--- config.mk ---
export PLATFORM = ihp-sg13g2
export DESIGN_NAME = fifo_wr_arbiter
export DESIGN_NICKNAME = d
export VERILOG_FILES = /design/src/rtl/fifo_arb_pkg.sv /design/src/rtl/rr_priority_pick.sv /design/src/rtl/fifo_wr_arbiter.sv
export SDC_FILE = /design/constraint.sdc
export NUM_CORES = 1
export LEC_CHECK = 0
export BUFFER_PORTS_ARGS = -buffer_cell sg13g2_buf_2
export CORE_UTILIZATION = 30
export DETAILED_ROUTE_END_ITERATION = 8
export PLACE_DENSITY = 0.54
export SYNTH_ARGS = -nofsm -noshare
export SYNTH_HDL_FRONTEND = slang
export SYNTH_HIERARCHICAL = 1
export SYNTH_SLANG_ARGS = --single-unit
--- constraint.sdc ---
create_clock -name clk -period 1.2 [get_ports clk]
set_input_delay 0.24 -clock clk [delete_from_list [all_inputs] [get_ports clk]]
set_output_delay 0.24 -clock clk [all_outputs]
set_load 0.1 [all_outputs]
--- src/rtl/fifo_arb_pkg.sv ---
// Shared state type and width helper for the FIFO write-port arbiter.
package fifo_arb_pkg;

  typedef enum logic {ARB_IDLE = 1'b0, ARB_BURST = 1'b1} arb_state_t;

  // Index width that stays at least one bit wide, even for a range of one value.
  function automatic int idx_w(input int n);
    return (n > 1) ? $clog2(n) : 1;
  endfunction

endpackage

--- src/rtl/rr_priority_pick.sv ---
// Round-robin pick: first set request strictly after `last_i`, wrapping modulo NUM_REQ.
module rr_priority_pick #(
  parameter int NUM_REQ = 4,
  parameter int IDX_W   = 2
) (
  input  logic [NUM_REQ-1:0] req_i,
  input  logic [IDX_W-1:0]   last_i,
  output logic [IDX_W-1:0]   pick_o,
  output logic               any_req_o
);

  always_comb begin
    logic found;
    int   idx;
    pick_o = '0;
    found  = 1'b0;
    idx    = 0;
    // Offset starts at 1 so the previous owner is scanned last.
    for (int k = 1; k <= NUM_REQ; k++) begin
      idx = (int'(last_i) + k) % NUM_REQ;
      if (!found && req_i[IDX_W'(idx)]) begin
        pick_o = IDX_W'(idx);
        found  = 1'b1;
      end
    end
  end

  assign any_req_o = |req_i;

endmodule

--- src/rtl/fifo_wr_arbiter.sv ---
// Round-robin, burst-bounded sharing of one synchronous-FIFO write port among NUM_REQ producers.
module fifo_wr_arbiter
  import fifo_arb_pkg::*;
#(
  parameter int NUM_REQ    = 4,
  parameter int DATA_WIDTH = 8,
  parameter int MAX_BURST  = 4
) (
  input  logic                          clk,
  input  logic                          rst,
  input  logic [NUM_REQ-1:0]            req,
  input  logic [NUM_REQ*DATA_WIDTH-1:0] req_data,
  output logic [NUM_REQ-1:0]            gnt,
  input  logic                          fifo_full,
  output logic                          fifo_w_en,
  output logic [DATA_WIDTH-1:0]         fifo_data_in,
  output logic                          busy,
  output logic [$clog2(NUM_REQ)-1:0]    owner
);

  localparam int OW = $clog2(NUM_REQ);
  localparam int CW = idx_w(MAX_BURST);
  localparam logic [CW-1:0] CNT_LAST = CW'(MAX_BURST - 1);

  arb_state_t      state_q, state_d;
  logic [OW-1:0]   owner_q, owner_d;
  logic [OW-1:0]   last_q, last_d;
  logic [CW-1:0]   cnt_q, cnt_d;
  logic [OW-1:0]   pick;
  logic            any_req;
  logic            owner_req;
  logic [DATA_WIDTH-1:0] owner_data;

  rr_priority_pick #(
    .NUM_REQ (NUM_REQ),
    .IDX_W   (OW)
  ) u_pick (
    .req_i     (req),
    .last_i    (last_q),
    .pick_o    (pick),
    .any_req_o (any_req)
  );

  always_comb begin
    owner_data = '0;
    for (int i = 0; i < NUM_REQ; i++) begin
      if (owner_q == OW'(i)) owner_data = req_data[i*DATA_WIDTH +: DATA_WIDTH];
    end
  end

  assign owner_req    = req[owner_q];
  assign fifo_w_en    = !rst && (state_q == ARB_BURST) && owner_req && !fifo_full;
  assign fifo_data_in = fifo_w_en ? owner_data : '0;
  assign busy         = (state_q == ARB_BURST);
  assign owner        = owner_q;

  always_comb begin
    gnt          = '0;
    gnt[owner_q] = fifo_w_en;
  end

  always_comb begin
    state_d = state_q;
    owner_d = owner_q;
    last_d  = last_q;
    cnt_d   = cnt_q;
    unique case (state_q)
      ARB_IDLE: begin
        if (any_req) begin
          owner_d = pick;
          cnt_d   = '0;
          state_d = ARB_BURST;
        end
      end
      ARB_BURST: begin
        // A full FIFO only stalls; the burst ends on owner drop or word budget.
        if (!owner_req) begin
          state_d = ARB_IDLE;
          last_d  = owner_q;
        end else if (!fifo_full) begin
          if (cnt_q == CNT_LAST) begin
            state_d = ARB_IDLE;
            last_d  = owner_q;
          end else begin
            cnt_d = cnt_q + CW'(1);
          end
        end
      end
      default: state_d = ARB_IDLE;
    endcase
  end

  always_ff @(posedge clk) begin
    if (rst) begin
      state_q <= ARB_IDLE;
      owner_q <= '0;
      last_q  <= OW'(NUM_REQ - 1);
      cnt_q   <= '0;
    end else begin
      state_q <= state_d;
      owner_q <= owner_d;
      last_q  <= last_d;
      cnt_q   <= cnt_d;
    end
  end

endmodule

--- ihp-sg13g2_excerpts/config.mk ---
# Excerpt of ihp-sg13g2/config.mk
# A value set with ?= is a default, which the design's own settings replace.
export DONT_USE_CELLS += \
sg13g2_lgcp_1 \
sg13g2_sighold \
sg13g2_slgcp_1 \
sg13g2_dfrbp_2
export CORE_MARGIN ?= 17.5
export PLACE_DENSITY ?= 0.65
export MIN_ROUTING_LAYER    ?= Metal2
export MAX_ROUTING_LAYER    ?= Metal5
--- ihp-sg13g2_excerpts/tech.lef ---
# Excerpt of ihp-sg13g2/lef/sg13g2_tech.lef
LAYER Metal2
  TYPE ROUTING ;
  DIRECTION VERTICAL ;
  PITCH 0.48 ;
  WIDTH 0.20 ;
END Metal2
LAYER Metal3
  TYPE ROUTING ;
  DIRECTION HORIZONTAL ;
  PITCH 0.42 ;
  WIDTH 0.20 ;
END Metal3
LAYER Metal4
  TYPE ROUTING ;
  DIRECTION VERTICAL ;
  PITCH 0.48 ;
  WIDTH 0.20 ;
END Metal4
LAYER Metal5
  TYPE ROUTING ;
  DIRECTION HORIZONTAL ;
  PITCH 0.42 ;
  WIDTH 0.20 ;
END Metal5
# Excerpt of ihp-sg13g2/lef/sg13g2_stdcell.lef
SITE CoreSite
  CLASS CORE ;
  SIZE 0.48 BY 3.78 ;
END CoreSite
--- ihp-sg13g2_excerpts/setRC.tcl ---
# Excerpt of ihp-sg13g2/setRC.tcl
# kohm/um and pF/um, for estimates until the routed wires are extracted.
set_layer_rc -layer Metal2 -resistance 2.53519E-03 -capacitance 1.69121E-04
set_layer_rc -layer Metal3 -resistance 1.54329E-03 -capacitance 1.82832E-04
set_layer_rc -layer Metal4 -resistance 6.31424E-04 -capacitance 1.66454E-04
set_layer_rc -layer Metal5 -resistance 6.84051E-04 -capacitance 8.57431E-05
set_wire_rc -signal -resistance 2.07259E-03 -capacitance 1.73072E-04
set_wire_rc -clock -resistance 2.48603E-03 -capacitance 1.44812E-04
--- ihp-sg13g2_excerpts/cells.lib ---
/* Parts of the Liberty data used for synthesis and timing (excerpt, values as in the source).
   Cells: for some kinds of gate, the type with the most instances after synthesis of the first run.
   Some cells of the worst setup path after synthesis of the first run are included. Some of that
   path's arcs have their delay table, with only the index points near the path's slews and loads.
   Of an arc's conditions, only those that set its delay on the path are kept. The other tables are
   samples, cut to their first index points. Other cells, attributes and tables are omitted. */
/* ihp-sg13g2/lib/sg13g2_stdcell_typ_1p20V_25C.lib */
library (sg13g2_stdcell_typ_1p20V_25C) {
  delay_model : table_lookup;
  capacitive_load_unit (1,pf);
  leakage_power_unit : "1pW";
  time_unit : "1ns";
  voltage_unit : "1V";
  nom_temperature : 25;
  nom_voltage : 1.2;
  operating_conditions (sg13g2_stdcell_typ_1p20V_25C) {
    process : 1;
    temperature : 25;
    voltage : 1.2;
  }
  power_lut_template (POWER_7x7ds1) {
    variable_1 : input_transition_time;
    variable_2 : total_output_net_capacitance;
  }
  lu_table_template (TIMING_DELAY_7x7ds1) {
    variable_1 : input_net_transition;
    variable_2 : total_output_net_capacitance;
  }
  cell (sg13g2_a21oi_1) {
    area : 9.072;
    cell_leakage_power : 114.477;
    pin (Y) {
      direction : "output";
      function : "!((A1*A2)+B1)";
    }
    pin (A1) {
      direction : "input";
      capacitance : 0.00301392;
    }
    pin (A2) {
      direction : "input";
      capacitance : 0.00304949;
    }
    pin (B1) {
      direction : "input";
      capacitance : 0.00287829;
    }
  }
  cell (sg13g2_buf_8) {
    area : 23.5872;
    pin (X) {
      direction : "output";
      function : "A";
      timing () {
        related_pin : "A";
        timing_sense : positive_unate;
        timing_type : combinational;
        cell_rise (TIMING_DELAY_7x7ds1) {
          index_1 ("0.3294, 0.6408");
          index_2 ("0.001, 0.1872");
          values ( \
            "0.153844, 0.234287", \
            "0.202884, 0.292883" \
          );
        }
      }
    }
    pin (A) {
      direction : "input";
      capacitance : 0.00856578;
    }
  }
  cell (sg13g2_dfrbpq_1) {
    area : 48.9888;
    cell_leakage_power : 510.516;
    pin (Q) {
      direction : "output";
      function : "IQ";
      timing () {
        related_pin : "CLK";
        timing_sense : non_unate;
        timing_type : rising_edge;
        cell_rise (TIMING_DELAY_7x7ds1) {
          index_1 ("0.0186, 0.0966");
          index_2 ("0.108, 0.18");
          values ( \
            "0.456284, 0.655461", \
            "0.494267, 0.693571" \
          );
        }
      }
    }
    pin (CLK) {
      direction : "input";
      capacitance : 0.00276968;
    }
    pin (D) {
      direction : "input";
      capacitance : 0.00141962;
    }
    pin (RESET_B) {
      direction : "input";
      capacitance : 0.00508666;
    }
    ff (IQ,IQN) {
      clear : "RESET_B'";
      clocked_on : "CLK";
      next_state : "D";
    }
  }
  cell (sg13g2_mux4_1) {
    area : 38.1024;
    cell_leakage_power : 464.975;
    pin (X) {
      direction : "output";
      function : "(A0*(!S0*!S1))+(A1*(S0*!S1))+(A2*(!S0*S1))+(A3*(S0*S1))";
      timing () {
        related_pin : "S0";
        timing_sense : positive_unate;
        timing_type : combinational;
        when : "(!A2 * A3 * S1)";
        cell_rise (TIMING_DELAY_7x7ds1) {
          index_1 ("0.0186, 0.0966");
          index_2 ("0.001, 0.0234, 0.039");
          values ( \
            "0.120473, 0.201212, 0.245938", \
            "0.158619, 0.239544, 0.284612" \
          );
        }
      }
      internal_power () {
        related_pin : "S1";
        rise_power (POWER_7x7ds1) {
          index_1 ("0.0186, 0.0966, 0.174");
          index_2 ("0.001, 0.0234");
          values ( \
            "0.00743647, 0.00773567", \
            "0.00772987, 0.00809227", \
            "0.00800182, 0.00827592" \
          );
        }
      }
    }
    pin (A0) {
      direction : "input";
      capacitance : 0.0027824;
    }
    pin (A1) {
      direction : "input";
      capacitance : 0.00275974;
    }
    pin (A2) {
      direction : "input";
      capacitance : 0.00278105;
    }
    pin (A3) {
      direction : "input";
      capacitance : 0.00284281;
    }
    pin (S0) {
      direction : "input";
      capacitance : 0.00824878;
    }
    pin (S1) {
      direction : "input";
      capacitance : 0.00501805;
    }
  }
  cell (sg13g2_nand2_1) {
    area : 7.2576;
    cell_leakage_power : 81.2456;
    pin (Y) {
      direction : "output";
      function : "!(A*B)";
    }
    pin (A) {
      direction : "input";
      capacitance : 0.00288593;
    }
    pin (B) {
      direction : "input";
      capacitance : 0.00297812;
    }
  }
  cell (sg13g2_nand3_1) {
    area : 9.072;
    pin (Y) {
      direction : "output";
      function : "!(A*B*C)";
      timing () {
        related_pin : "B";
        timing_sense : negative_unate;
        timing_type : combinational;
        cell_fall (TIMING_DELAY_7x7ds1) {
          index_1 ("0.0186, 0.0966");
          index_2 ("0.001, 0.0234, 0.039");
          values ( \
            "0.0533148, 0.188643, 0.281644", \
            "0.0793009, 0.223065, 0.316535" \
          );
        }
      }
    }
    pin (A) {
      direction : "input";
      capacitance : 0.00287977;
    }
    pin (B) {
      direction : "input";
      capacitance : 0.00300949;
    }
    pin (C) {
      direction : "input";
      capacitance : 0.00297917;
    }
  }
  cell (sg13g2_nor2b_1) {
    area : 9.072;
    cell_leakage_power : 130.258;
    pin (Y) {
      direction : "output";
      function : "!(A+!B_N)";
    }
    pin (A) {
      direction : "input";
      capacitance : 0.00292348;
    }
    pin (B_N) {
      direction : "input";
      capacitance : 0.00226593;
    }
  }
  cell (sg13g2_nor3_1) {
    area : 9.072;
    pin (Y) {
      direction : "output";
      function : "!(A+B+C)";
      timing () {
        related_pin : "C";
        timing_sense : negative_unate;
        timing_type : combinational;
        cell_rise (TIMING_DELAY_7x7ds1) {
          index_1 ("0.0966, 0.174, 0.3294");
          index_2 ("0.039, 0.0648, 0.108");
          values ( \
            "0.42247, 0.648649, 1.02742", \
            "0.452484, 0.678887, 1.0568", \
            "0.516709, 0.74326, 1.12112" \
          );
        }
      }
    }
    pin (A) {
      direction : "input";
      capacitance : 0.00301098;
    }
    pin (B) {
      direction : "input";
      capacitance : 0.00302226;
    }
    pin (C) {
      direction : "input";
      capacitance : 0.00289876;
    }
  }
}
After elaboration in Yosys (flattened, before gate mapping)
Cells that the tools add are included.

storage, ports and cells
  bits in registers = 7
  input bits = 39
  output and inout port bits = 16

cells by class
  add/sub/neg operators = 5
  order comparisons = 6
  equality and inequality tests = 10
  multiplexer cells = 41
  bitwise gates (word level) = 2
  reduce and logical (&&, ||, !) cells = 17

operator list
  operator             count
  $mux 8               5
  $mux 2               11
  $mux 1               17
  $lt 2x4->1 const B   4
  $bmux 1 s2           5
  $ne 2x2->1 const B   4
  $logic_and 1x1->1    7
  $add 2x1->2 const B  3
  $eq 2x2->1 const B   3
  $logic_not 1->1      5
  $add 2x2->2 const B  2
  $and 4x4->4          1
  $ne 2x1->1 const B   2
  $pmux 2 s2           1
  $reduce_and 4->1     1
  $reduce_or 4->1      1
  $lt 2x3->1 const B   1
  $reduce_and 3->1     1
  $demux 1 s2          1
  $eq 2x1->1 const B   1
  $ge 2x1->1 const B   1
  $logic_not 2->1      1
  $pmux 1 s2           1
  $reduce_and 2->1     1
  $not 1->1            1

Longest topological paths before layout
Gate-level depths: netlist of the first run.

  word-level depth = 14
  mapped depth = 6
  mapped depth without buffers = 5

By module
The synthesis of the first run kept the hierarchy.

modules (own cells, without submodules)
  module            instances  cells each  area each (sq um)
  fifo_wr_arbiter   1          68          1,170.3
  rr_priority_pick  1          14          136.0

Worst setup path before layout of the first run
Ideal clock, no wire load.

  path kind = register -> output
  start point = register owner_q[0] (netlist: owner[0])
  end point = output gnt[1]
  data arrival time = 1,949 ps
  required time = 960 ps
  setup slack = -989 ps
  stages on the path, launching flop included = 5
  buffers on the path = 1
  cells stage by stage = dfrbpq_1 buf_8 mux4_1 nand3_1 nor3_1

between the ends
  longest elaborated chain between the ends = 5
  elaborated cells between the ends (all ways) = 10
  classes of those cells = order compare: 2; mux: 4; bitwise: 1; reduce/logical: 3

RTL lines
  what                                                               line                                          source
  start, declared                                                    fifo_wr_arbiter.sv:26                         logic [OW-1:0] owner_q, owner_d;
  start signal, assigned                                             fifo_wr_arbiter.sv:101                        owner_q <= owner_d;
  $lt 2x3->1 (not written as such) (tied with other cells)           fifo_wr_arbiter.sv:59                         gnt[owner_q] = fifo_w_en;
  $logic_and 1x1->1 (not written as such) or $mux 1 (tied branches)  fifo_wr_arbiter.sv:59, fifo_wr_arbiter.sv:51
  $mux 1 (not written as such) or $logic_and 1x1->1 (tied branches)  fifo_wr_arbiter.sv:59, fifo_wr_arbiter.sv:52
  $demux 1 s2 or $logic_and 1x1->1 (tied branches)                   fifo_wr_arbiter.sv:59, fifo_wr_arbiter.sv:52
  $and 4x4->4 (no line) *                                            -
  end, declared                                                      fifo_wr_arbiter.sv:13                         output logic [NUM_REQ-1:0] gnt,

Every way passes the cells marked *; elsewhere a longest branch is shown, timed or not. The select of a mux whose other input is x is not followed.

Worst setup path in the final report of the first run
  start point = register owner_q[0] (netlist: owner[0])
  end point = output fifo_data_in[3]

between the ends
  longest elaborated chain between the ends = 6
  elaborated cells between the ends (all ways) = 13
  classes of those cells = eq/ne: 3; mux: 7; reduce/logical: 3

RTL lines
  what                  line                   source
  $logic_not 2->1       fifo_wr_arbiter.sv:47  if (owner_q == OW'(i)) owner_data = req_data[i*DATA_WIDTH +: DATA_WIDTH];
  $mux 8 (4 in series)  fifo_wr_arbiter.sv:47
  $mux 8 *              fifo_wr_arbiter.sv:53  assign fifo_data_in = fifo_w_en ? owner_data : '0;
  end, declared         fifo_wr_arbiter.sv:16  output logic [DATA_WIDTH-1:0] fifo_data_in,

Marks and branches as above.

Use of the excerpt's cells after synthesis of the first run
cells by type
  cell type                      count  area (sq um)
  nor2b_1                        11     99.8
  a21oi_1                        10     90.7
  mux4_1                         9      342.9
  dfrbpq_1                       7      342.9
  nand2_1                        7      50.8
  nor3_1                         3      27.2
  nand3_1                        2      18.1
  buf_8                          1      23.6
  types not in the excerpt (14)  32     310.2
  all cells                      82     1,306.3

Worst setup path after synthesis of the first run, arc by arc
Ideal clock, no wire load.

start of the path
  path kind = register -> output
  clock arrival at the launching flip-flop = 0.0000 ns

arc by arc
  cell type  pins      transitions   slew at the input (ns)  load (pF)  arc delay (ns)  output arrival (ns)
  dfrbpq_1   CLK -> Q  rise -> rise  0.0000                  0.1087     0.4492          0.4492
  buf_8      A -> X    rise -> rise  0.4451                  0.0372     0.1884          0.6376
  mux4_1     S0 -> X   rise -> rise  0.0495                  0.0123     0.1764          0.8139
  nand3_1    B -> Y    rise -> fall  0.0707                  0.0120     0.1399          0.9539
  nor3_1     C -> Y    fall -> rise  0.1940                  0.1000     0.9951          1.9490

end of the path
  data arrival time = 1.9490 ns
  required time = 0.9600 ns
  setup slack = -0.9890 ns

==> flow_metrics.py, run 1 <==
metrics = {
    "outcome": {
        "status": "finished, violations left",
        "violations": "negative setup slack",
    },
    "synth": {
        "yosys_register_bits": 7,
        "syn_area_per_cell_um2": 15.9,
        "syn-cell-area_um2": 1310,
        "synthCells": 82,
        "ys_seq_area_share_pct": 26.3,
        "yosysWarnings": 4,
        "ys_types": 22,
    },
    "layout": {
        "fin_util_pct": 60.7,
        "diodes": 0,
        "fillCellCount": 223,
        "instances_no_fill": 158,
        "area_growth_pct": 94.9,
        "final_area_um2": 2550,
        "drive_gt1_share_pct": 48.7,
        "fin_nets": 198,
    },
    "clock_tree": {
        "root_buffer": "buf_2",
        "clock_tree.buffer_depth": 2,
        "htreeDepth": 1,
        "numClockSinks": 7,
        "hold_buffers": 0,
        "cts_tree": "built",
        "cts_buffers": 3,
        "clk_latency_ns": 0.15,
        "clk_pin_slew_ns": 0.04,
    },
    "placement": {
        "placed_cell_area_um2": 2450,
        "preCtsSetupSlack_ns": -0.0193,
        "dp_cells": 153,
        "gp_congestion": 0.575,
        "dp_hpwl_um": 3520,
        "portBuffers": 54,
    },
    "sta": {
        "final_hold_viol_count": 0,
        "slew_viol_final": 0,
        "fin_worst_skew_ns": 0.00157,
        "min_period_over_period_pct": 110,
        "totalNegativeSetupSlack_ns": -1.38,
        "relSlewSlack_pct": 91.2,
        "holdWs_ns": 0.337,
        "period_minus_slack_ns": 1.32,
        "drv_fanout": 0,
        "rsz0062_at_grt": "true",
        "max_freq_mhz": 756,
        "worstMarginPinSlew_ns": 0.220,
        "setup_slack_ns": -0.124,
        "finalSetupViolCount": 13,
    },
    "power": {
        "p_total_mw": 0.803,
        "powerDensity_nw_per_um2": 315,
        "vdd_drop_max_mv": 4.36,
        "p_leak_nw": 132,
    },
    "critical_path": {
        "crit_required_ns": 0.96,
        "cp-start-kind": "flip-flop",
        "critPathKind": "reg -> out",
        "endpoint_kind": "output pin",
        "arrival_ns": 1.08,
        "crit_fanout": 8,
    },
    "routing": {
        "vias": 837,
        "metal3_length_um": 1940,
        "firstDrtPassIters": 4,
        "drc_errors": 0,
        "avgRoutedWirePerCell_um": 26.1,
        "vias_per_cell": 5.30,
        "drt_iter0_markers": 65,
        "metal2_length_um": 2120,
        "wl_metal4_um": 56,
        "wl_um": 4120,
        "antenna_left": 0,
    },
    "global_route": {
        "grt_max_degree": 9,
        "metal4_usage_pct": 0,
        "antenna_found_initial": 0,
        "grt_pass1_vias": 895,
        "grt_use_metal2_pct": 13.8,
        "grtUsageTotal_pct": 5.69,
        "overflow": 0,
        "metal3_usage_pct": 9.54,
        "top_usage_layer": "Metal2",
        "grt_pass1_wl_um": 6400,
    },
    "min_path": {
        "hold_path.class": "reg -> reg",
    },
    "die": {
        "start_util_pct": 31.1,
        "row_count": 17,
        "boundaryPins": 55,
        "die_y_um": 101,
        "tapCellCount": 0,
        "die-area_um2": 10200,
        "die_w_um": 101,
        "core_region_area_um2": 4190,
    },
    "flow_run": {
        "max_cap_viol_count": 0,
    },
}
==> registers in the layout (all words and copies together), names as in the netlist <==
name and count:
last_q 2, owner 2, busy 1, cnt_q 2
==> metal layers <==
layer | part of all wire (%) | up-vias
Metal5 | 0 | -
Metal4 | 1.4 | 0
Metal3 | 47 | 12
Metal2 | 51 | 371
Metal1 | - | 454
==> synthesized netlist by cell type, drive strengths merged <==
cell | number | share of area [%]
nor2b | 11 | 7.6
a21oi | 10 | 6.9
mux4 | 9 | 26
dfrbpq | 7 | 26
inv | 7 | 2.9
nand2 | 7 | 3.9
buf | 5 | 4.9
o21ai | 5 | 3.5
nand3b | 4 | 3.9
nor2 | 4 | 2.2
nor3 | 4 | 3.3
mux2 | 2 | 2.8
nand3 | 2 | 1.4
a22oi | 1 | 0.83
nand2b | 1 | 0.69
or3 | 1 | 0.97
or4 | 1 | 1.1
tiehi | 1 | 0.56
==> cell families after synthesis <==
group / count (synthesis) / synth area share, %
AOI/OAI and AO/OA: 16 / 11.2
buffers and inverters: 12 / 7.78
DFF: 7 / 26.3
muxes: 11 / 29.0
other: 1 / 0.556
and+or+nand+nor: 35 / 25.1
==> layout by cell type, fill, tap and decap left out, drive strengths merged <==
master / synthesis / final
nand2: 7 / 7
nand3: 2 / 2
inv: 7 / 8
nor2: 4 / 4
a21oi: 10 / 10
nor2b: 11 / 11
nor3: 4 / 4
dfrbpq: 7 / 7
a22oi: 1 / 1
o21ai: 5 / 5
tiehi: 1 / 7
mux4: 9 / 9
nand2b: 1 / 1
or4: 1 / 1
buf: 5 / 74
mux2: 2 / 2
nand3b: 4 / 4
or3: 1 / 1
==> worst paths after layout <==
path / startpoint / end / slack [ns] / cells past startpoint
worst max-delay path: owner[0] / fifo_data_in[3] / -0.12 / 6
worst max register to register: owner[0] / cnt_q[0] / 0.21 / 5
worst min register to register: last_q[0] / last_q[0] / 0.34 / 2
worst min-delay path: last_q[0] / last_q[0] / 0.34 / 2
==> layout make-up <==
cell class,count,area (µm²),share of cell area [%]
Multi-Input combinational cell,62,905,35.6
Timing Repair Buffer,71,1170,46.0
Clock buffer,3,27.2,1.07
Sequential cell,7,347,13.6
Inverter,7,38.1,1.50
Clock inverter,1,5.44,0.214
Tie cell,7,50.8,2.00
==> repair_timing <==
item,CTS,global route
setup endpoints to repair,14,13
pin swaps,0,1
setup buffers,0,1
resized for setup,3,3
==> critical path: stages, from the launching register on <==
cell	delay, ns
dfrbpq_2	0.20
mux4_1	0.21
nand3_1	0.11
buf_8	0.13
buf_8	0.08
nor2b_2	0.09
buf_16	0.12
==> power breakdown <==
| group | switching (mW) | internal [mW] |
|---|---|---|
| Sequential | 0.0141 | 0.331 |
| Clock | 0.0547 | 0.0518 |
| Combinational | 0.158 | 0.193 |
No activity file was read; power rests on OpenSTA's default activity.
==> run 2, diff against run 1 <==
clock period = 1.6 ns   (was 1.2 ns; I/O delays follow)
==> run 2 against run 1 <==
Effect of this change: the flow now finishes without violations; count of clock-buffer cells in the layout unchanged; global-route usage decreased by 0.20 points; sequential share of layout area increased by 0.78 points; register-to-register slack improved by 0.37 ns; sequential power decreased by 24%; power decreased by 27%; die area unchanged; worst setup slack improved by 0.23 ns; worst hold slack got worse by 0.0083 ns; flip-flop and latch count unchanged; cell count decreased by 5.1%; highest routed layer unchanged.
==> flow_metrics.py, run 2 (synthesis results as in run 1) <==
metrics = {
    "min_path": {
        "min_from": "cnt_q[1]",
        "hold_path.class": "reg -> reg",
        "min_path_cells": 2,
        "min_delay_worst_endpoint": "cnt_q[1]",
    },
    "sta": {
        "fin_worst_skew_ns": 0.00300,
        "drv_fanout": 0,
        "period_minus_slack_ns": 1.49,
        "final_hold_viol_count": 0,
        "slew_viol_final": 0,
        "totalNegativeSetupSlack_ns": 0,
        "rsz0062_at_grt": "false",
        "min_period_over_period_pct": 93.2,
        "worstMarginPinSlew_ns": 0.281,
        "finalSetupViolCount": 0,
        "max_freq_mhz": 671,
        "relSlewSlack_pct": 88.8,
    },
    "die": {
        "die_w_um": 101,
        "row_count": 17,
        "tapCellCount": 0,
        "core_region_area_um2": 4190,
        "die_y_um": 101,
        "start_util_pct": 31.1,
        "boundaryPins": 55,
        "die-area_um2": 10200,
    },
    "power": {
        "powerDensity_nw_per_um2": 245,
        "vdd_drop_max_mv": 2.09,
        "p_leak_nw": 140,
    },
    "clock_tree": {
        "htreeDepth": 1,
        "root_buffer": "buf_2",
        "hold_buffers": 0,
        "clk_pin_slew_ns": 0.05,
        "post_cts_resized": 0,
        "numClockSinks": 7,
        "cts_tree": "built",
        "post-cts-setup-buffers": 0,
        "clock_tree.buffer_depth": 2,
        "cts_buffers": 3,
        "clk_latency_ns": 0.15,
    },
    "layout": {
        "diodes": 0,
        "drive_gt1_share_pct": 48.0,
        "area_growth_pct": 84.3,
        "final_area_um2": 2410,
        "fin_nets": 190,
        "final_common_cell": "buf_2",
        "mostFrequentLayoutCells": "buf_2, buf_16, a21oi_1, mux4_1",
    },
    "placement": {
        "portBuffers": 54,
        "dp_hpwl_um": 3430,
        "gp_congestion": 0.598,
        "placed_cell_area_um2": 2380,
    },
    "global_route": {
        "antenna_found_initial": 0,
        "grt_max_degree": 9,
        "grtUsageTotal_pct": 5.49,
        "grt_pass1_wl_um": 6190,
        "overflow": 0,
        "grt_pass1_vias": 870,
    },
    "outcome": {
        "status": "complete, no violations",
    },
    "routing": {
        "drc_errors": 0,
        "antenna_left": 0,
        "wl_um": 3950,
        "drt_iter0_markers": 13,
        "vias": 824,
        "avgRoutedWirePerCell_um": 26.3,
        "vias_per_cell": 5.49,
        "firstDrtPassIters": 4,
    },
    "critical_path": {
        "r2r-end": "cnt_q[0]",
        "endpoint_kind": "output pin",
        "r2r_setup_slack_ns": 0.58,
        "r2r_cells": 5,
        "critPathKind": "reg -> out",
        "crit_start": "owner[1]",
        "cp-start-kind": "flip-flop",
        "crit_required_ns": 1.28,
        "arrival_ns": 1.17,
        "crit_fanout": 7,
        "r2r-start": "owner[0]",
    },
    "flow_run": {
        "max_cap_viol_count": 0,
    },
}
[run 2: changes by cell type in the layout (fill, tap and decap cells not counted), sizes merged]
cell	previous run	this run
buf	74	66
[run 2: cell type report]
class | instances | area (µm²)
multi-input combinational | 62 | 905
fill | 218 | 1790
clock buffer | 3 | 27.2
inverter | 7 | 38.1
sequential | 7 | 347
tie | 7 | 50.8
timing repair buffer | 63 | 1030
clock inverter | 1 | 5.44
[run 2: worst max path at each step]
stage	endpoint	slack (ns)	cells past startpoint
final	fifo_data_in[6]	0.11	4
after global routing	fifo_w_en	0.02	6
after global placement	fifo_w_en	0.15	7
after detailed placement	fifo_w_en	0.12	7
after CTS	fifo_w_en	0.09	6
after floorplan	gnt[0]	-0.26	5
[run 2: worst max-delay path: stages (launching register included)]
cell	delay, ns
dfrbpq_2	0.24
buf_1	0.27
mux4_1	0.31
nor2b_2	0.11
buf_16	0.10
[run 2: routing by layer]
metal | GRT usage, % | wire [µm] | up-vias
Metal1 | - | - | 437
Metal2 | 13.6 | 2000 | 375
Metal3 | 8.95 | 1860 | 12
Metal4 | 0 | 86 | 0
Metal5 | 0 | 0 | -
[run 2: per-stage QoR]
step | hold WS [ns] | std cells | setup slack [ns] | total power, mW | utilization (%)
2_1_floorplan | 0.285 | 88 | -0.264 | 0.428 | -
3_3_place_gp | 0.304 | 146 | 0.151 | 0.507 | 56.6
3_5_place_dp | 0.317 | 146 | 0.119 | 0.511 | 56.6
4_1_cts | 0.332 | 150 | 0.0892 | 0.592 | 57.4
5_1_grt | 0.359 | 150 | 0.0169 | 0.615 | 57.4
6_report | 0.329 | 150 | 0.109 | 0.589 | 57.4
[run 2: report_power, final]
part | internal (mW) | switching (mW)
Sequential | 0.248 | 0.0131
Clock | 0.0389 | 0.0405
Combinational | 0.134 | 0.114
Total | 0.421 | 0.168
